This run uses the ASAP7 PDK with modified .lib files. The gates' delay, capacitance and power values were changed, so the results differ from those of the original ASAP7. The other PDK files (.lef, .gds, wire RC) are unchanged.

<file path="config.mk">
export PLATFORM = asap7
export DESIGN_NAME = dccm_arbiter
export DESIGN_NICKNAME = d
export VERILOG_FILES = /design/src/rtl/dccm_arbiter.sv
export SDC_FILE = /design/constraint.sdc
export NUM_CORES = 1
export LEC_CHECK = 0
export ABC_AREA = 1
export BC_NLDM_LIB_FILES = /design/modified/asap7sc7p5t_AO_RVT_FF_nldm_211120.lib /design/modified/asap7sc7p5t_INVBUF_RVT_FF_nldm_220122.lib /design/modified/asap7sc7p5t_OA_RVT_FF_nldm_211120.lib /design/modified/asap7sc7p5t_SIMPLE_RVT_FF_nldm_211120.lib /design/modified/asap7sc7p5t_SEQ_RVT_FF_nldm_220123.lib
export BUFFER_PORTS_ARGS = -buffer_cell BUFx2_ASAP7_75t_R
export CAP_MARGIN = 20
export CELL_PAD_IN_SITES_DETAIL_PLACEMENT = 2
export CELL_PAD_IN_SITES_GLOBAL_PLACEMENT = 2
export CORE_UTILIZATION = 30
export CORNER = BC
export DETAILED_ROUTE_END_ITERATION = 6
export GPL_TIMING_DRIVEN = 0
export HOLD_SLACK_MARGIN = 3.0
export PLACE_DENSITY = 0.95
export SLEW_MARGIN = 20
export SYNTH_ARGS = -nofsm -noshare
export SYNTH_HDL_FRONTEND = slang
export SYNTH_SLANG_ARGS = --single-unit
export TNS_END_PERCENT = 5
</file>
<file path="constraint.sdc">
# times in ps, capacitances in fF
create_clock -name clock -period 238 [get_ports clock]
set_clock_uncertainty 5 [all_clocks]
set_input_delay 47.6 -clock clock [delete_from_list [all_inputs] [get_ports clock]]
set_output_delay 47.6 -clock clock [all_outputs]
set_load 1 [all_outputs]
</file>
<file path="src/rtl/dccm_arbiter.sv">
// Two-port round-robin arbiter in front of the byte-addressed DCCM: one request in flight,
// registered memory controls, registered extended load response with error flagging.
module dccm_arbiter #(
    parameter int unsigned DataWidth = 32,
    parameter int unsigned AddrWidth = 10
) (
    input  logic                 clock,
    input  logic                 reset,
    input  logic [1:0]           rq_valid,
    output logic [1:0]           rq_ready,
    input  logic [1:0]           rq_we,
    input  logic [2:0]           rq_func3_0,
    input  logic [2:0]           rq_func3_1,
    input  logic [AddrWidth-1:0] rq_addr_0,
    input  logic [AddrWidth-1:0] rq_addr_1,
    input  logic [DataWidth-1:0] rq_wdata_0,
    input  logic [DataWidth-1:0] rq_wdata_1,
    output logic [1:0]           rsp_valid,
    input  logic [1:0]           rsp_ready,
    output logic [DataWidth-1:0] rsp_rdata,
    output logic                 rsp_err,
    output logic                 mem_readEn,
    output logic                 mem_writeEn,
    output logic [2:0]           mem_func3,
    output logic [AddrWidth-1:0] mem_addr,
    output logic [DataWidth-1:0] mem_datain,
    input  logic [DataWidth-1:0] mem_dataout
);

    typedef enum logic [1:0] {
        IDLE   = 2'd0,
        ACCESS = 2'd1,
        RESP   = 2'd2
    } state_e;

    state_e               state_q;
    logic                 rr_last_q;
    logic                 owner_q;
    logic                 we_q;
    logic [2:0]           func3_q;
    logic                 err_q;
    logic [1:0]           rsp_valid_q;
    logic [DataWidth-1:0] rsp_rdata_q;
    logic                 rsp_err_q;
    logic                 mem_readEn_q;
    logic                 mem_writeEn_q;
    logic [2:0]           mem_func3_q;
    logic [AddrWidth-1:0] mem_addr_q;
    logic [DataWidth-1:0] mem_datain_q;

    logic [1:0]           grant;
    logic                 sel_port;
    logic                 sel_we;
    logic [2:0]           sel_func3;
    logic [AddrWidth-1:0] sel_addr;
    logic [DataWidth-1:0] sel_wdata;
    logic                 sel_illegal;
    logic                 sel_misalign;
    logic                 sel_err;
    logic [DataWidth-1:0] load_ext;

    // Grant is combinational so the requester sees rq_ready in the cycle it is accepted;
    // on a conflict the port that did not own the last completed request wins.
    always_comb begin
        grant = '0;
        if (state_q == IDLE && !reset) begin
            case (rq_valid)
                2'b01:   grant = 2'b01;
                2'b10:   grant = 2'b10;
                2'b11:   grant = rr_last_q ? 2'b01 : 2'b10;
                default: grant = '0;
            endcase
        end
    end

    assign sel_port  = grant[1];
    assign sel_we    = rq_we[sel_port];
    assign sel_func3 = sel_port ? rq_func3_1 : rq_func3_0;
    assign sel_addr  = sel_port ? rq_addr_1  : rq_addr_0;
    assign sel_wdata = sel_port ? rq_wdata_1 : rq_wdata_0;

    always_comb begin
        sel_illegal  = 1'b0;
        sel_misalign = 1'b0;
        case (sel_func3)
            3'b000: sel_misalign = 1'b0;
            3'b001: sel_misalign = sel_addr[0];
            3'b010: sel_misalign = |sel_addr[1:0];
            3'b100: sel_illegal  = sel_we;
            3'b101: begin
                sel_illegal  = sel_we;
                sel_misalign = sel_addr[0];
            end
            default: sel_illegal = 1'b1;
        endcase
    end

    assign sel_err = sel_illegal | sel_misalign;

    always_comb begin
        load_ext = '0;
        case (func3_q)
            3'b000:  load_ext = {{(DataWidth-8){mem_dataout[7]}}, mem_dataout[7:0]};
            3'b001:  load_ext = {{(DataWidth-16){mem_dataout[15]}}, mem_dataout[15:0]};
            3'b010:  load_ext = mem_dataout;
            3'b100:  load_ext = {{(DataWidth-8){1'b0}}, mem_dataout[7:0]};
            3'b101:  load_ext = {{(DataWidth-16){1'b0}}, mem_dataout[15:0]};
            default: load_ext = '0;
        endcase
    end

    // Memory controls are loaded at the accept edge so they are high for exactly the
    // ACCESS cycle; they default back to zero on every other edge.
    always_ff @(posedge clock) begin
        if (reset) begin
            state_q       <= IDLE;
            rr_last_q     <= 1'b1;
            owner_q       <= 1'b0;
            we_q          <= 1'b0;
            func3_q       <= '0;
            err_q         <= 1'b0;
            rsp_valid_q   <= '0;
            rsp_rdata_q   <= '0;
            rsp_err_q     <= 1'b0;
            mem_readEn_q  <= 1'b0;
            mem_writeEn_q <= 1'b0;
            mem_func3_q   <= '0;
            mem_addr_q    <= '0;
            mem_datain_q  <= '0;
        end else begin
            mem_readEn_q  <= 1'b0;
            mem_writeEn_q <= 1'b0;
            mem_func3_q   <= '0;
            mem_addr_q    <= '0;
            mem_datain_q  <= '0;
            case (state_q)
                IDLE: begin
                    if (|grant) begin
                        owner_q <= sel_port;
                        we_q    <= sel_we;
                        func3_q <= sel_func3;
                        err_q   <= sel_err;
                        if (!sel_err) begin
                            mem_writeEn_q <= sel_we;
                            mem_readEn_q  <= ~sel_we;
                            mem_func3_q   <= sel_func3;
                            mem_addr_q    <= sel_addr;
                            mem_datain_q  <= sel_wdata;
                        end
                        state_q <= ACCESS;
                    end
                end
                ACCESS: begin
                    rsp_rdata_q <= (!we_q && !err_q) ? load_ext : '0;
                    rsp_err_q   <= err_q;
                    rsp_valid_q <= owner_q ? 2'b10 : 2'b01;
                    state_q     <= RESP;
                end
                RESP: begin
                    if (rsp_ready[owner_q]) begin
                        rr_last_q   <= owner_q;
                        rsp_valid_q <= '0;
                        rsp_rdata_q <= '0;
                        rsp_err_q   <= 1'b0;
                        state_q     <= IDLE;
                    end
                end
                default: state_q <= IDLE;
            endcase
        end
    end

    assign rq_ready    = grant;
    assign rsp_valid   = rsp_valid_q;
    assign rsp_rdata   = rsp_rdata_q;
    assign rsp_err     = rsp_err_q;
    assign mem_readEn  = mem_readEn_q;
    assign mem_writeEn = mem_writeEn_q;
    assign mem_func3   = mem_func3_q;
    assign mem_addr    = mem_addr_q;
    assign mem_datain  = mem_datain_q;

endmodule
</file>
<file path="asap7_excerpts/config.mk">
# Excerpt of asap7/config.mk
# A value set with ?= is a default, which the design's own settings replace.
export DONT_USE_CELLS          = *x1p*_ASAP7* *xp*_ASAP7*
export DONT_USE_CELLS          += SDF* ICG*
export IO_PLACER_H             ?= M4
export IO_PLACER_V             ?= M5
export MIN_ROUTING_LAYER       ?= M2
export MIN_CLK_ROUTING_LAYER   ?= M4
export MAX_ROUTING_LAYER       ?= M7
</file>
<file path="asap7_excerpts/tech.lef">
# Excerpt of asap7/lef/asap7_tech_1x_201209.lef
LAYER M2
  TYPE ROUTING ;
  DIRECTION HORIZONTAL ;
  WIDTH 0.018 ;
  PITCH 0.045 0.036 ;
END M2
LAYER M3
  TYPE ROUTING ;
  DIRECTION VERTICAL ;
  PITCH 0.036 ;
  WIDTH 0.018 ;
END M3
LAYER M4
  TYPE ROUTING ;
  DIRECTION HORIZONTAL ;
  PITCH 0.048 ;
  WIDTH 0.024 ;
END M4
LAYER M5
  TYPE ROUTING ;
  DIRECTION VERTICAL ;
  PITCH 0.048 ;
  WIDTH 0.024 ;
END M5
LAYER M6
  TYPE ROUTING ;
  DIRECTION HORIZONTAL ;
  PITCH 0.064 ;
  WIDTH 0.032 ;
END M6
LAYER M7
  TYPE ROUTING ;
  DIRECTION VERTICAL ;
  PITCH 0.064 ;
  WIDTH 0.032 ;
  TYPE ROUTING ;
  DIRECTION VERTICAL ;
END M7
# Excerpt of asap7/lef/asap7sc7p5t_28_R_1x_220121a.lef
SITE asap7sc7p5t
  CLASS CORE ;
  SIZE 0.054 BY 0.270 ;
END asap7sc7p5t
</file>
<file path="asap7_excerpts/setRC.tcl">
# Excerpt of asap7/setRC.tcl
# Resistance in kohm and capacitance in fF, per um of wire. Final timing uses extracted values instead.
set_layer_rc -layer M2 -resistance 4.62311E-02 -capacitance 1.84542E-01
set_layer_rc -layer M3 -resistance 3.63251E-02 -capacitance 1.53955E-01
set_layer_rc -layer M4 -resistance 2.03083E-02 -capacitance 1.89434E-01
set_layer_rc -layer M5 -resistance 1.93005E-02 -capacitance 1.71593E-01
set_layer_rc -layer M6 -resistance 1.18619E-02 -capacitance 1.76146E-01
set_layer_rc -layer M7 -resistance 1.25311E-02 -capacitance 1.47030E-01
set_wire_rc -signal -resistance 3.23151E-02 -capacitance 1.73323E-01
set_wire_rc -clock -resistance 5.13971E-02 -capacitance 1.44549E-01
</file>
<file path="asap7_excerpts/modified/cells.lib">
/* modified .lib (not the original values) */
/* An excerpt, not the whole library; the values are the modified ones that the flow read. It holds,
   for a selection of cell families, the type with the most instances after synthesis of the first
   run. Some cells of the worst setup path after synthesis of the first run are included. Delay
   tables are given for some arcs of that path, cut to the rows and columns near its slews and
   loads. Where several tables fit an arc's edges, the slowest sets its delay; tables that set no
   delay on this path are left out. The other tables are samples, cut to their first index points.
   Units and nominal conditions, the same in each file, are given once. Other cells, attributes and
   tables are omitted. */
/* /design/modified/asap7sc7p5t_AO_RVT_FF_nldm_211120.lib (modified) */
library (asap7sc7p5t_AO_RVT_FF_nldm_211120) {
  delay_model : table_lookup;
  capacitive_load_unit (1,ff);
  leakage_power_unit : "1pW";
  time_unit : "1ps";
  voltage_unit : "1V";
  input_threshold_pct_fall : 50;
  input_threshold_pct_rise : 50;
  nom_voltage : 0.77;
  output_threshold_pct_fall : 50;
  output_threshold_pct_rise : 50;
  slew_lower_threshold_pct_fall : 10;
  slew_lower_threshold_pct_rise : 10;
  slew_upper_threshold_pct_fall : 90;
  slew_upper_threshold_pct_rise : 90;
  lu_table_template (delay_template_7x7_x1) {
    variable_1 : input_net_transition;
    variable_2 : total_output_net_capacitance;
  }
  cell (AO21x1_ASAP7_75t_R) {
    area : 0.08748;
    leakage_power () {
      value : 78.7345;
    }
    pin (Y) {
      direction : output;
      function : "(A1 * A2) + (B)";
      timing () {
        related_pin : "A1";
        timing_sense : positive_unate;
        timing_type : combinational;
        cell_rise (delay_template_7x7_x1) {
          index_1 ("5, 10, 20");
          index_2 ("0.72, 1.44, 2.88");
          values ( \
            "13.2899, 15.7416, 20.133", \
            "14.2362, 16.6919, 21.0775", \
            "15.803, 18.3036, 22.7358" \
          );
        }
      }
    }
    pin (A1) {
      direction : input;
      capacitance : 0.545607;
    }
    pin (A2) {
      direction : input;
      capacitance : 0.558072;
    }
    pin (B) {
      direction : input;
      capacitance : 0.558327;
    }
  }
}
/* /design/modified/asap7sc7p5t_INVBUF_RVT_FF_nldm_220122.lib (modified) */
library (asap7sc7p5t_INVBUF_RVT_FF_nldm_211120) {
  lu_table_template (delay_template_7x7_x1) {
    variable_1 : input_net_transition;
    variable_2 : total_output_net_capacitance;
  }
  power_lut_template (power_template_7x7_x1) {
    variable_1 : input_transition_time;
    variable_2 : total_output_net_capacitance;
  }
  cell (BUFx2_ASAP7_75t_R) {
    area : 0.0729;
    leakage_power () {
      value : 116.551;
    }
    pin (Y) {
      direction : output;
      function : "A";
    }
    pin (A) {
      direction : input;
      capacitance : 0.577042;
    }
  }
  cell (BUFx6f_ASAP7_75t_R) {
    area : 0.1458;
    pin (Y) {
      direction : output;
      function : "A";
      timing () {
        related_pin : "A";
        timing_sense : positive_unate;
        timing_type : combinational;
        cell_rise (delay_template_7x7_x1) {
          index_1 ("10, 20");
          index_2 ("11.52, 23.04, 46.08");
          values ( \
            "18.9195, 24.7978, 36.1612", \
            "21.7179, 27.6319, 39.0185" \
          );
        }
      }
    }
    pin (A) {
      direction : input;
      capacitance : 1.33316;
    }
  }
  cell (INVx1_ASAP7_75t_R) {
    area : 0.04374;
    leakage_power () {
      value : 30.9854;
    }
    pin (Y) {
      direction : output;
      function : "!A";
      timing () {
        related_pin : "A";
        timing_sense : negative_unate;
        timing_type : combinational;
        cell_fall (delay_template_7x7_x1) {
          index_1 ("5, 10");
          index_2 ("0.72, 1.44, 2.88");
          values ( \
            "3.09775, 4.21, 6.42137", \
            "3.90088, 5.23823, 7.504" \
          );
        }
      }
      internal_power () {
        related_pin : "A";
        rise_power (power_template_7x7_x1) {
          index_1 ("5, 10, 20");
          index_2 ("0.72, 1.44");
          values ( \
            "0.134258, 0.138273", \
            "0.129267, 0.131684", \
            "0.131011, 0.131955" \
          );
        }
      }
    }
    pin (A) {
      direction : input;
      capacitance : 0.45809;
    }
  }
}
/* /design/modified/asap7sc7p5t_OA_RVT_FF_nldm_211120.lib (modified) */
library (asap7sc7p5t_OA_RVT_FF_nldm_211120) {
  lu_table_template (delay_template_7x7_x1) {
    variable_1 : input_net_transition;
    variable_2 : total_output_net_capacitance;
  }
  cell (OAI21x1_ASAP7_75t_R) {
    area : 0.11664;
    leakage_power () {
      value : 95.2376;
    }
    pin (Y) {
      direction : output;
      function : "(!A1 * !A2) + (!B)";
      timing () {
        related_pin : "B";
        timing_sense : negative_unate;
        timing_type : combinational;
        when : "(!A1 * A2)";
        cell_rise (delay_template_7x7_x1) {
          index_1 ("5, 10");
          index_2 ("1.44, 2.88");
          values ( \
            "4.32444, 5.90696", \
            "5.52045, 7.20873" \
          );
        }
      }
    }
    pin (A1) {
      direction : input;
      capacitance : 1.07811;
    }
    pin (A2) {
      direction : input;
      capacitance : 0.93866;
    }
    pin (B) {
      direction : input;
      capacitance : 1.19963;
    }
  }
}
/* /design/modified/asap7sc7p5t_SIMPLE_RVT_FF_nldm_211120.lib (modified) */
library (asap7sc7p5t_SIMPLE_RVT_FF_nldm_250407) {
  lu_table_template (delay_template_7x7) {
    variable_1 : input_net_transition;
    variable_2 : total_output_net_capacitance;
  }
  power_lut_template (power_template_7x7) {
    variable_1 : input_transition_time;
    variable_2 : total_output_net_capacitance;
  }
  cell (AND3x1_ASAP7_75t_R) {
    area : 0.08748;
    cell_leakage_power : 72.865;
    leakage_power () {
      value : 72.865;
    }
    pin (Y) {
      direction : output;
      function : "(A * B * C)";
      timing () {
        related_pin : "A";
        timing_sense : positive_unate;
        timing_type : combinational;
        cell_rise (delay_template_7x7) {
          index_1 ("5, 10, 20");
          index_2 ("0.72, 1.44");
          values ( \
            "17.4775, 20.318", \
            "18.8708, 21.6956", \
            "21.6328, 24.4724" \
          );
        }
      }
    }
    pin (A) {
      direction : input;
      capacitance : 0.54879;
    }
    pin (B) {
      direction : input;
      capacitance : 0.514455;
    }
    pin (C) {
      direction : input;
      capacitance : 0.54215;
    }
  }
  cell (NAND2x1_ASAP7_75t_R) {
    area : 0.08748;
    cell_leakage_power : 109.534;
    leakage_power () {
      value : 109.534;
    }
    pin (Y) {
      direction : output;
      function : "(!A) + (!B)";
      timing () {
        related_pin : "B";
        timing_sense : negative_unate;
        timing_type : combinational;
        cell_rise (delay_template_7x7) {
          index_1 ("10, 20, 40");
          index_2 ("1.44, 2.88, 5.76");
          values ( \
            "7.63562, 10.6955, 16.6547", \
            "9.8868, 13.2939, 19.2642", \
            "13.0823, 17.5552, 24.5526" \
          );
        }
      }
      internal_power () {
        related_pin : "B";
        rise_power (power_template_7x7) {
          index_1 ("5, 10, 20");
          index_2 ("0.72, 1.44, 2.88");
          values ( \
            "0.303021, 0.3313, 0.357174", \
            "0.276373, 0.300908, 0.329445", \
            "0.266952, 0.28163, 0.301321" \
          );
        }
      }
    }
    pin (A) {
      direction : input;
      capacitance : 0.852394;
    }
    pin (B) {
      direction : input;
      capacitance : 0.853634;
    }
  }
  cell (NOR2x1_ASAP7_75t_R) {
    area : 0.08748;
    cell_leakage_power : 38.992;
    leakage_power () {
      value : 38.992;
    }
    pin (Y) {
      direction : output;
      function : "(!A * !B)";
    }
    pin (A) {
      direction : input;
      capacitance : 0.751714;
    }
    pin (B) {
      direction : input;
      capacitance : 0.761891;
    }
  }
  cell (NOR2x2_ASAP7_75t_R) {
    area : 0.1458;
    pin (Y) {
      direction : output;
      function : "(!A * !B)";
      timing () {
        related_pin : "A";
        timing_sense : negative_unate;
        timing_type : combinational;
        cell_fall (delay_template_7x7) {
          index_1 ("40, 80, 160");
          index_2 ("2.88, 5.76, 11.52");
          values ( \
            "17.1447, 22.2637, 30.5904", \
            "22.2887, 29.0248, 39.9443", \
            "29.2651, 38.0352, 52.483" \
          );
        }
      }
    }
    pin (A) {
      direction : input;
      capacitance : 1.45473;
    }
    pin (B) {
      direction : input;
      capacitance : 1.53634;
    }
  }
  cell (OR4x1_ASAP7_75t_R) {
    area : 0.10206;
    cell_leakage_power : 96.9719;
    leakage_power () {
      value : 96.9719;
    }
    pin (Y) {
      direction : output;
      function : "(A) + (B) + (C) + (D)";
      timing () {
        related_pin : "A";
        timing_sense : positive_unate;
        timing_type : combinational;
        cell_rise (delay_template_7x7) {
          index_1 ("5, 10");
          index_2 ("0.72, 1.44");
          values ( \
            "9.16288, 11.0548", \
            "10.4721, 12.3663" \
          );
        }
      }
    }
    pin (A) {
      direction : input;
      capacitance : 0.525544;
    }
    pin (B) {
      direction : input;
      capacitance : 0.490916;
    }
    pin (C) {
      direction : input;
      capacitance : 0.489867;
    }
    pin (D) {
      direction : input;
      capacitance : 0.504354;
    }
  }
}
/* /design/modified/asap7sc7p5t_SEQ_RVT_FF_nldm_220123.lib (modified) */
library (asap7sc7p5t_SEQ_RVT_FF_nldm_220123) {
  lu_table_template (delay_template_7x7) {
    variable_1 : input_net_transition;
    variable_2 : total_output_net_capacitance;
  }
  power_lut_template (passive_power_template_7x1) {
    variable_1 : input_transition_time;
  }
  cell (DFFHQNx1_ASAP7_75t_R) {
    area : 0.2916;
    leakage_power () {
      value : 147.684;
    }
    pin (QN) {
      direction : output;
      function : "IQN";
      timing () {
        related_pin : "CLK";
        timing_sense : non_unate;
        timing_type : rising_edge;
        cell_rise (delay_template_7x7) {
          index_1 ("5, 10, 20");
          index_2 ("0.72, 1.44, 2.88");
          values ( \
            "34.43, 37.8279, 43.3836", \
            "36.0344, 39.3917, 44.9536", \
            "38.6495, 42.0495, 47.6041" \
          );
        }
      }
    }
    pin (CLK) {
      direction : input;
      capacitance : 0.433268;
      internal_power () {
        when : "(!D * !QN)";
        fall_power (passive_power_template_7x1) {
          index_1 ("5, 10");
          values ( \
            "0.547454, 0.543034" \
          );
        }
      }
    }
    pin (D) {
      direction : input;
      capacitance : 0.51572;
    }
    ff (IQN,IQNN) {
      clocked_on : "CLK";
      next_state : "!D";
    }
  }
}
</file>
# results with the modified .lib
### Use of the excerpt's cells after synthesis of the first run

Cells by type
* INVx1: count 241, area 10.541 um2
* NAND2x1: count 114, area 9.973 um2
* DFFHQNx1: count 91, area 26.536 um2
* OAI21x1: count 59, area 6.882 um2
* AO21x1: count 42, area 3.674 um2
* NOR2x1: count 26, area 2.274 um2
* BUFx2: count 25, area 1.822 um2
* AND3x1: count 17, area 1.487 um2
* BUFx6f: count 3, area 0.437 um2
* OR4x1: count 2, area 0.204 um2
* NOR2x2: count 1, area 0.146 um2
* types not in the excerpt (14): count 101, area 12.874 um2
* total: count 722, area 76.851 um2

### Slew, load and delay along the worst setup path after synthesis of the first run

OpenSTA, ideal clock, no wires.

* path type: input -> register
* input arrival: 47.6 ps

Arcs
* INVx1: arc A->Y, transitions rise->fall, slew at the input 0.0 ps, fanout 1, output load 0.94 fF, arc delay 2.6 ps
* OAI21x1: arc A2->Y, transitions fall->rise, slew at the input 3.4 ps, fanout 9, output load 10.27 fF, arc delay 24.6 ps
* NOR2x2: arc A->Y, transitions rise->fall, slew at the input 50.3 ps, fanout 7, output load 4.28 fF, arc delay 21.1 ps
* NAND2x1: arc B->Y, transitions fall->rise, slew at the input 24.3 ps, fanout 2, output load 3.13 fF, arc delay 14.8 ps
* NAND3x2: arc A->Y, transitions rise->fall, slew at the input 18.8 ps, fanout 2, output load 2.03 fF, arc delay 6.8 ps
* OAI21x1: arc B->Y, transitions fall->rise, slew at the input 9.7 ps, fanout 3, output load 2.72 fF, arc delay 7.0 ps
* BUFx6f: arc A->Y, transitions rise->rise, slew at the input 17.8 ps, fanout 10, output load 13.19 fF, arc delay 22.0 ps
* BUFx12f: arc A->Y, transitions rise->rise, slew at the input 18.3 ps, fanout 10, output load 10.92 fF, arc delay 18.6 ps
* NAND3x1: arc B->Y, transitions rise->fall, slew at the input 11.2 ps, fanout 1, output load 0.88 fF, arc delay 6.1 ps
* INVx2: arc A->Y, transitions fall->rise, slew at the input 10.1 ps, fanout 1, output load 0.52 fF, arc delay 3.2 ps

* data arrival time: 174.3 ps
* data required time: 218.0 ps
* path slack: 43.8 ps

# results with the modified .lib
==> results of run 1 <==
## worst register-to-register path: cells and delay by family, from the launching register on
family | cells | stage delay (ps)
buffers and inverters | 4 | 74
flip-flops | 1 | 46
AND/OR/NAND/NOR | 5 | 76
AO/OA/AOI/OAI | 1 | 8
## worst max path at each step
stage,startpoint,endpoint,slack [ps],cells past startpoint
after floorplan,rq_valid[0],mem_datain[10],44,10
after global placement,rq_valid[0],mem_datain[19],9,11
after detailed placement,rq_valid[0],mem_datain[18],7,11
after CTS,state_q[1],rq_ready[1],1,3
after global routing,state_q[0],rq_ready[1],3,3
final,state_q[1],rq_ready[1],12,3
## what timing repair did
action / in CTS / in global routing
gates resized for setup: 0 / 0
endpoints found under the hold margin: 1 / 3
endpoints found under the setup margin: 1 / 1
setup buffers: 2 / 4
hold buffers: 1 / 3
pin swaps: 1 / 1
## cells in the mapped netlist
cell type	n	area share (%)
NOR2x1	26	3.0
NAND2x1	114	13
INVx2	22	1.7
OAI21x1	59	9.0
OA21x2	12	1.6
AOI21x1	3	0.46
NAND3x1	48	10
BUFx2	25	2.4
OR3x1	1	0.11
OA211x2	2	0.30
NAND3x2	2	0.76
AO21x1	42	4.8
INVx3	1	0.095
NOR2x2	1	0.19
INVx4	1	0.11
AND3x1	17	1.9
DFFHQNx1	91	35
AND2x2	1	0.11
INVx1	241	14
OR4x1	2	0.27
BUFx6f	3	0.57
OAI22x1	1	0.19
BUFx3	4	0.46
NAND2x2	1	0.19
BUFx12f	2	0.68
## per-layer routing
metal	GRT usage [%]	routed length, um	vias to the layer above
M1	-	-	2528
M2	13.9	675	2997
M3	15.1	911	313
M4	6.96	356	92
M5	2.61	91	0
M6	0	0	0
M7	0	0	-
## cells in the final DEF (no fill, tap or decap), types with 9 or more instances in the layout
master	n
NAND3x1	48
NAND2x1	114
AND3x1	17
OAI21x1	59
OA21x2	12
BUFx3	10
INVx2	22
BUFx4	9
NOR2x1	26
BUFx2	241
AO21x1	42
INVx1	242
DFFHQNx1	91
## final cells by class
class / count / area, um^2 / area share, %
buffer: 33 / 3.06 / 3.12
clock buffer: 9 / 0.919 / 0.935
clock inverter: 7 / 0.846 / 0.861
inverter: 265 / 12.0 / 12.2
multi-input combinational: 332 / 35.2 / 35.8
sequential: 91 / 26.5 / 27.0
tap: 116 / 3.38 / 3.44
timing repair buffer: 223 / 16.3 / 16.6
## state kept, by name (all words and copies together), names as in the netlist, 2 cells and up
register / flops
func3_q: 3
mem_addr: 10
mem_datain: 32
mem_func3: 3
rsp_rdata: 32
rsp_valid: 2
state_q: 2
## power groups by stage
stage          Clock (mW)  Combinational (mW)  Sequential [mW]
2_1_floorplan           0               0.274            0.495
3_3_place_gp            0               0.365            0.496
3_5_place_dp            0               0.374            0.497
4_1_cts             0.275               0.376            0.479
5_1_grt             0.292               0.399            0.480
6_report            0.266               0.371            0.479
## cell families after synthesis
kind of cell	Yosys count
and+or+nand+nor	213
DFF	91
buffers and inverters	299
AOI/OAI and AO/OA	119
## per-stage QoR
stage	worst slack, ps	instances	instance area, um^2
after detailed placement	6.70	1051	95.8
after floorplan	43.8	722	76.9
after global placement	9.46	1051	95.8
after global routing	2.50	1076	98.3
final	12.2	1076	98.3
after CTS	1.37	1069	97.7
==> metrics, run 1 <==
via count 5930; number of warnings printed during yosys synthesis 1; XOR/XNOR share of the synthesized area 0%; net load switching power 434 uW; cell with the biggest individual delay on the critical path DFFHQNx1; arithmetic-cell share of the synthesized area counting full adders, half adders and majority gates 0%; worst reg2reg path endpoint mem_datain[18]; drt total wl 2.04 mm; latest clock arrival within the worst-skew pair 53 ps; slew of the pin with the lowest slew margin 50.0 ps; number of buffers added on ports 213; Gate Count Post-Synth 722; CTS max path bufs 2; Worst R2R Path Depth 10; largest family of logic cells by synthesized area simple AND/OR/NAND/NOR gates; first-pass GRT wire length 3.18 mm; Die W 18.0 um; Worst Path Arrival 173 ps; final slew viol count 0; Hold WS 5.37 ps; kind of critical path reg -> out; number of setup violations in the final report 0; count of buffer and inverter cells on the critical path 1; number of nets in the final layout 1085; overall overflow remaining after global route 0; WHS Path Cells 5; pin count of the biggest net entering global routing 17; endpoints failing hold 0; logic gate share of total power 33.3%; sort of element at the start of the critical path flop; number of inserted filler cells in the final layout 1721; clock tree from TritonCTS done; sequential fraction of the synthesis area 34.5%; area fraction in and, or, nand and nor cells after synthesis 29.5%; setup repair after global routing missed its margin no; Clock Power Share 23.9%; starting density of the core 30.8%; number of global-route vias before repair 6499; total of flip-flops plus latches after synthesis 91; GPL Wtd Cong 0.547; row count 58; CTS sink count 91; worst-case register-to-register setup slack 22 ps; global-route usage over all layers 7.83%; Die Footprint 324 um^2; end point of the worst hold path rsp_rdata[3]; count of cell types in the netlist 25; via density per instance 5.51; Hold/Removal Path Class in -> reg; result of the run completed; CTS H-tree lvls 3; hpwl dp 1.76 mm; total of max-cap violations 0; minimum clock period 226 ps; pwr dens 11400 nW/um^2; drt wl/cell 1.89 um; type of destination of the critical path output port; Slew HR 84.4%; I/O pin count 214; length of the first detailed-routing pass in iterations 4; net switching fraction of the power 38.9%; post-synth design cell area 76.9 um^2; family with the most delay on the worst path simple AND/OR/NAND/NOR gates; starting DRC count in detailed routing 50; register share of total power 42.9%; Worst Path Required 185 ps; layout cell share with drive strength beyond 1 32.7%; final design utilization 39.4%; clk slew on worst S/H paths 22 ps; leakage component of the power 71.0 nW; maximum single-stage delay on the critical path 46 ps; floorplan die height 18.0 um; synthesized-area fraction occupied by ao, oa, aoi and oai cells 16.3%; CTS buffer count 9; Synth-to-Final Area Change 27.9%; antenna diode instance count 0; drt drc 0; startpoint of the tightest hold check path mem_dataout[3]; cells traversed along the worst timing path NAND3x2 -> NOR2x2 -> BUFx2; Power Internal 683 uW; Overall Power 1.12 mW; post-detailed-route count of antenna-violating nets 0; sum of negative setup slack 0 ps; Syn Nets 852; maximum achievable frequency 4430 MHz; CP Max Fanout 11; area of the core 249 um^2; CTS root buffer BUFx4; FF-to-FF Start state_q[1]; largest voltage drop on the vdd net 0.00268 V; average cell area after synthesis 0.106 um^2; share of the clock period used by the worst path 94.9%
No activity file was read; power rests on OpenSTA's default activity.
==> inputs of run 2 (changes only) <==
--- a/config.mk
+++ b/config.mk
@@ -11,10 +11,9 @@
 export CAP_MARGIN = 20
 export CELL_PAD_IN_SITES_DETAIL_PLACEMENT = 2
 export CELL_PAD_IN_SITES_GLOBAL_PLACEMENT = 2
-export CORE_UTILIZATION = 30
+export CORE_UTILIZATION = 32
 export CORNER = BC
 export DETAILED_ROUTE_END_ITERATION = 6
-export GPL_TIMING_DRIVEN = 0
 export HOLD_SLACK_MARGIN = 3.0
 export PLACE_DENSITY = 0.95
 export SLEW_MARGIN = 20
==> constraint.sdc (replaced) <==
# times in ps, capacitances in fF
create_clock -name clock -period 274 [get_ports clock]
set_clock_uncertainty 5 [all_clocks]
set_input_delay 54.8 -clock clock [delete_from_list [all_inputs] [get_ports clock]]
set_output_delay 54.8 -clock clock [all_outputs]
set_load 1 [all_outputs]
# results with the modified .lib
==> metrics, run 2 (same netlist as run 1, synthesis figures left out) <==
net load switching power 372 uW (was 434 uW); number of global-route vias before repair 6480 (was 6499); net switching fraction of the power 38.2% (was 38.9%); starting DRC count in detailed routing 32 (was 50); floorplan die height 17.5 um (was 18.0 um); result of the run completed (unchanged); type of destination of the critical path output port (unchanged); number of buffers added on ports 213 (unchanged); Worst Path Arrival 192 ps (was 173 ps); largest voltage drop on the vdd net 0.00304 V (was 0.00268 V); layout cell share with drive strength beyond 1 30.4% (was 32.7%); M4 wire len 280 um (was 356 um); number of setup violations in the final report 0 (unchanged); post-detailed-route count of antenna-violating nets 0 (unchanged); share of the clock period used by the worst path 91.9%; leakage component of the power 68.6 nW (was 71.0 nW); logic gate share of total power 31.8% (was 33.3%); final slew viol count 0 (unchanged); number of cells after detailed placement 1026 (was 1051); minimum clock period 252 ps; total of max-cap violations 0 (unchanged); CP Max Fanout 19 (was 11); drt drc 0 (unchanged); Synth-to-Final Area Change 24.6% (was 27.9%); Power Internal 603 uW (was 683 uW); area of the core 238 um^2 (was 249 um^2); Post-Place Cell Area 93.8 um^2 (was 95.8 um^2); uppermost layer routed M5 (unchanged); CTS root buffer BUFx4 (unchanged); Slew HR 58.5% (was 84.4%); length of the first detailed-routing pass in iterations 4 (unchanged); Clock Power Share 25.5% (was 23.9%); row count 57 (was 58); via density per instance 5.62 (was 5.51); endpoints failing hold 0 (unchanged); hpwl dp 1.73 mm (was 1.76 mm); number of inserted filler cells in the final layout 1594 (was 1721); via count 5855 (was 5930); CTS sink count 91 (unchanged); commonest non-fill, non-tap cell in the layout INVx1 (unchanged); routed length on M2 654 um (was 675 um); sum of negative setup slack 0 ps (unchanged); clock tree from TritonCTS done (unchanged); starting density of the core 32.3% (was 30.8%); sort of element at the start of the critical path flop (unchanged); CTS max path bufs 2 (unchanged); global-route usage over all layers 8.24% (was 7.83%); pwr dens 10200 nW/um^2 (was 11400 nW/um^2); CTS buffer count 9 (unchanged); pin count of the biggest net entering global routing 39 (was 17); top library cells by usage in the layout, fill and taps aside INVx1, BUFx2, NAND2x1 (unchanged); drt total wl 2.04 mm (about the same); Worst Path Required 214 ps (was 185 ps); setup repair after global routing missed its margin no (unchanged); slew of the pin with the lowest slew margin 133 ps (was 50.0 ps); register share of total power 42.7% (was 42.9%); overall overflow remaining after global route 0 (unchanged); CTS H-tree lvls 3 (unchanged); kind of critical path reg -> out (unchanged); Hold/Removal Path Class in -> reg (unchanged); maximum achievable frequency 3970 MHz; first-pass GRT wire length 3.15 mm (was 3.18 mm); I/O pin count 214 (unchanged); latest clock arrival within the worst-skew pair 53 ps (about the same); number of nets in the final layout 1053 (was 1085); drt wl/cell 1.96 um (was 1.89 um); sum of M3 wire segment lengths after detailed routing 1.02 mm (was 911 um); hold-fix buffer count after cts 0 (was 1); Die Footprint 306 um^2 (was 324 um^2); number of setup buffers added after CTS 0 (was 2); number of resized instances in the post-cts repair step 0 (unchanged); Layout Cell Area excl Fill 95.8 um^2 (was 98.3 um^2); final non-filler cell total 1041 (was 1076); clk slew on worst S/H paths 22 ps (about the same); Die W 17.5 um (was 18.0 um); antenna diode instance count 0 (unchanged); GPL Wtd Cong 0.542 (was 0.547)
-- run 2: through the flow --
| step | setup slack [ps] | hold WS [ps] | power (mW) | util (%) |
|---|---|---|---|---|
| 2_1_floorplan | 72.6 | 31.7 | 0.669 | - |
| 3_3_place_gp | 29.0 | 33.4 | 0.738 | 39.5 |
| 3_5_place_dp | 24.6 | 33.8 | 0.748 | 39.5 |
| 4_1_cts | 18.1 | 6.18 | 0.988 | 40.3 |
| 5_1_grt | 11.4 | 5.08 | 1.02 | 40.3 |
| 6_report | 22.2 | 8.49 | 0.975 | 40.3 |
-- run 2: area by class of cell --
| class | count | area (um^2) | share of cell area [%] |
|---|---|---|---|
| inverter | 265 | 12.0 | 12.5 |
| tap | 114 | 3.32 | 3.47 |
| sequential | 91 | 26.5 | 27.7 |
| clock buffer | 10 | 1.24 | 1.29 |
| clock inverter | 5 | 0.700 | 0.731 |
| multi-input combinational | 332 | 35.2 | 36.8 |
| timing repair buffer | 224 | 16.8 | 17.5 |
-- run 2: final timing paths --
| path | startpoint | slack (ps) | end | cells after the start |
|---|---|---|---|---|
| worst min register to register | rsp_err | 34 | rsp_err | 3 |
| worst max-delay path | rr_last_q | 22 | rq_ready[1] | 3 |
| worst max register to register | rr_last_q | 61 | mem_datain[4] | 8 |
| worst min-delay path | reset | 8 | rsp_valid[0] | 2 |
-- run 2: critical path, cell delays in order, from the launching register on --
cell and delay (ps):
DFFHQNx1 42, OAI21x1 29, NOR2x2 38, BUFx2 28
-- run 2: power groups by stage --
stage                     clock network (mW)  registers [mW]  logic, mW
after detailed placement                   0           0.432      0.316
final                                  0.249           0.416      0.310
after floorplan                            0           0.430      0.238
after global routing                   0.269           0.417      0.333
after global placement                     0           0.431      0.307
after CTS                              0.255           0.416      0.317
-- run 2: per-layer routing --
layer  vias up  track usage (%)
M7           -                0
M3         282             17.9
M1        2464                -
M5           0             2.83
M4          94             5.62
M6           0                0
M2        3015             13.8
==> inputs of run 3 (changes only) <==
--- a/config.mk
+++ b/config.mk
@@ -11,11 +11,13 @@
 export CAP_MARGIN = 20
 export CELL_PAD_IN_SITES_DETAIL_PLACEMENT = 2
 export CELL_PAD_IN_SITES_GLOBAL_PLACEMENT = 2
+export CORE_ASPECT_RATIO = 1.4
 export CORE_UTILIZATION = 32
 export CORNER = BC
 export DETAILED_ROUTE_END_ITERATION = 6
 export HOLD_SLACK_MARGIN = 3.0
 export PLACE_DENSITY = 0.95
+export SKIP_CTS_REPAIR_TIMING = 1
 export SLEW_MARGIN = 20
 export SYNTH_ARGS = -nofsm -noshare
 export SYNTH_HDL_FRONTEND = slang
# results with the modified .lib
==> metrics, run 3 (same netlist as run 1, synthesis figures left out) <==
result of the run completed (unchanged); Worst Path Arrival 180 ps (was 192 ps); drt total wl 1.96 mm (was 2.04 mm); via count 5777 (was 5855); register share of total power 42.7% (about the same); minimum clock period 239 ps (was 252 ps); net switching fraction of the power 38.2% (about the same); Power Internal 602 uW (was 603 uW); cell with the biggest individual delay on the critical path DFFHQNx1 (unchanged); Die Footprint 307 um^2 (was 306 um^2); number of nets in the final layout 1053 (unchanged); sum of negative setup slack 0 ps (unchanged); length of the first detailed-routing pass in iterations 3 (was 4); area used by multi-input combinational logic 35.2 um^2 (unchanged); final slew viol count 0 (unchanged); Worst Path Required 214 ps (about the same); Hold/Removal Path Class in -> reg (unchanged); total of max-cap violations 0 (unchanged); setup repair after global routing missed its margin no (unchanged); largest voltage drop on the vdd net 0.00244 V (was 0.00304 V); sort of element at the start of the critical path flop (unchanged); number of inserted filler cells in the final layout 1640 (was 1594); share of the clock period used by the worst path 87.3% (was 91.9%); pwr dens 10100 nW/um^2 (was 10200 nW/um^2); routed length on M2 614 um (was 654 um); maximum single-stage delay on the critical path 42 ps (about the same); leakage component of the power 68.6 nW (about the same); drt wl/cell 1.85 um (was 1.96 um); drt drc 0 (unchanged); top library cells by usage in the layout, fill and taps aside INVx1, BUFx2, NAND2x1 (unchanged); pin count of the biggest net entering global routing 39 (unchanged); global-route usage over all layers 8.06% (was 8.24%); Slew HR 65.5% (was 58.5%); area used by sequential logic in the layout 26.5 um^2 (unchanged); first-pass GRT wire length 3.07 mm (was 3.15 mm); CTS max path bufs 2 (unchanged); Layout Cell Area excl Fill 96.4 um^2 (was 95.8 um^2); cells traversed along the worst timing path OAI21x1 -> NOR2x2 -> BUFx2 (unchanged); CTS root buffer BUFx4 (unchanged); sum of M3 wire segment lengths after detailed routing 1.05 mm (was 1.02 mm); type of destination of the critical path output port (unchanged); starting density of the core 32.5% (was 32.3%); floorplan die height 20.3 um (was 17.5 um); overall overflow remaining after global route 0 (unchanged); net load switching power 372 uW (about the same); slew of the pin with the lowest slew margin 110 ps (was 133 ps); Synth-to-Final Area Change 25.4% (was 24.6%); logic gate share of total power 31.8% (about the same); clk slew on worst S/H paths 20 ps (was 22 ps); I/O pin count 214 (unchanged); hpwl dp 1.64 mm (was 1.73 mm); CTS sink count 91 (unchanged); M4 wire len 178 um (was 280 um); kind of critical path reg -> out (unchanged); number of buffers added on ports 213 (unchanged); row count 67 (was 57); Die W 15.1 um (was 17.5 um); Clock Power Share 25.5% (about the same); CTS H-tree lvls 3 (unchanged); commonest non-fill, non-tap cell in the layout INVx1 (unchanged); PnR worst setup slack 34.7 ps (was 22.2 ps); number of global-route vias before repair 6388 (was 6480); clock tree from TritonCTS done (unchanged); maximum achievable frequency 4180 MHz (was 3970 MHz); antenna diode instance count 0 (unchanged); layout cell share with drive strength beyond 1 30.5% (was 30.4%); CP Max Fanout 11 (was 19); CTS buffer count 9 (unchanged); post-detailed-route count of antenna-violating nets 0 (unchanged); starting DRC count in detailed routing 73 (was 32); via density per instance 5.44 (was 5.62); latest clock arrival within the worst-skew pair 54 ps (was 53 ps); number of setup violations in the final report 0 (unchanged); endpoints failing hold 0 (unchanged); GPL Wtd Cong 0.534 (was 0.542); Post-Place Cell Area 94.4 um^2 (was 93.8 um^2); Hold WS 8.37 ps (was 8.49 ps); area of the core 236 um^2 (was 238 um^2); Setup Slack @ Placement 40.5 ps (was 24.6 ps)
[run 3: power by group through the flow]
| stage | clock network (mW) | registers [mW] | logic, mW |
|---|---|---|---|
| floorplan | 0 | 0.430 | 0.238 |
| global placement | 0 | 0.431 | 0.308 |
| detailed placement | 0 | 0.432 | 0.315 |
| CTS | 0.258 | 0.417 | 0.316 |
| global route | 0.272 | 0.418 | 0.332 |
| finish | 0.249 | 0.416 | 0.310 |
[run 3: path summary, 6_finish.rpt]
path	slack, ps	endpoint	cells after the start	startpoint
worst max-delay path	35	rq_ready[1]	3	rr_last_q
worst min-delay path	8	rsp_valid[0]	2	reset
worst max register to register	71	mem_datain[18]	9	state_q[0]
worst min register to register	34	rsp_err	3	rsp_err
[run 3: per-stage QoR]
step	power (mW)	std cells	util, %
global route	1.02	1062	40.8
detailed placement	0.747	1046	39.9
floorplan	0.669	722	-
global placement	0.739	1046	39.9
finish	0.974	1062	40.8
CTS	0.991	1062	40.8
[run 3: cell type report]
| type | instances | area share, % |
|---|---|---|
| Clock buffer | 10 | 1.29 |
| Timing Repair Buffer | 224 | 17.4 |
| Multi-Input combinational cell | 332 | 36.5 |
| Sequential cell | 91 | 27.5 |
| Clock inverter | 6 | 0.756 |
| Inverter | 265 | 12.4 |
| Tap cell | 134 | 4.05 |
[run 3: layer usage]
| layer | GRT usage [%] | part of all wire [%] |
|---|---|---|
| M2 | 12.7 | 31 |
| M3 | 18.9 | 54 |
| M4 | 4.16 | 9.1 |
| M5 | 3.09 | 6.0 |
| M6 | 0 | 0 |
| M7 | 0 | 0 |
[run 3: worst max-delay path, delay by kind of cell, from the launching register on]
family,cells,cell delay [ps]
flops,1,42
compound gates,1,29
simple gates,1,28
buf+inv,1,23
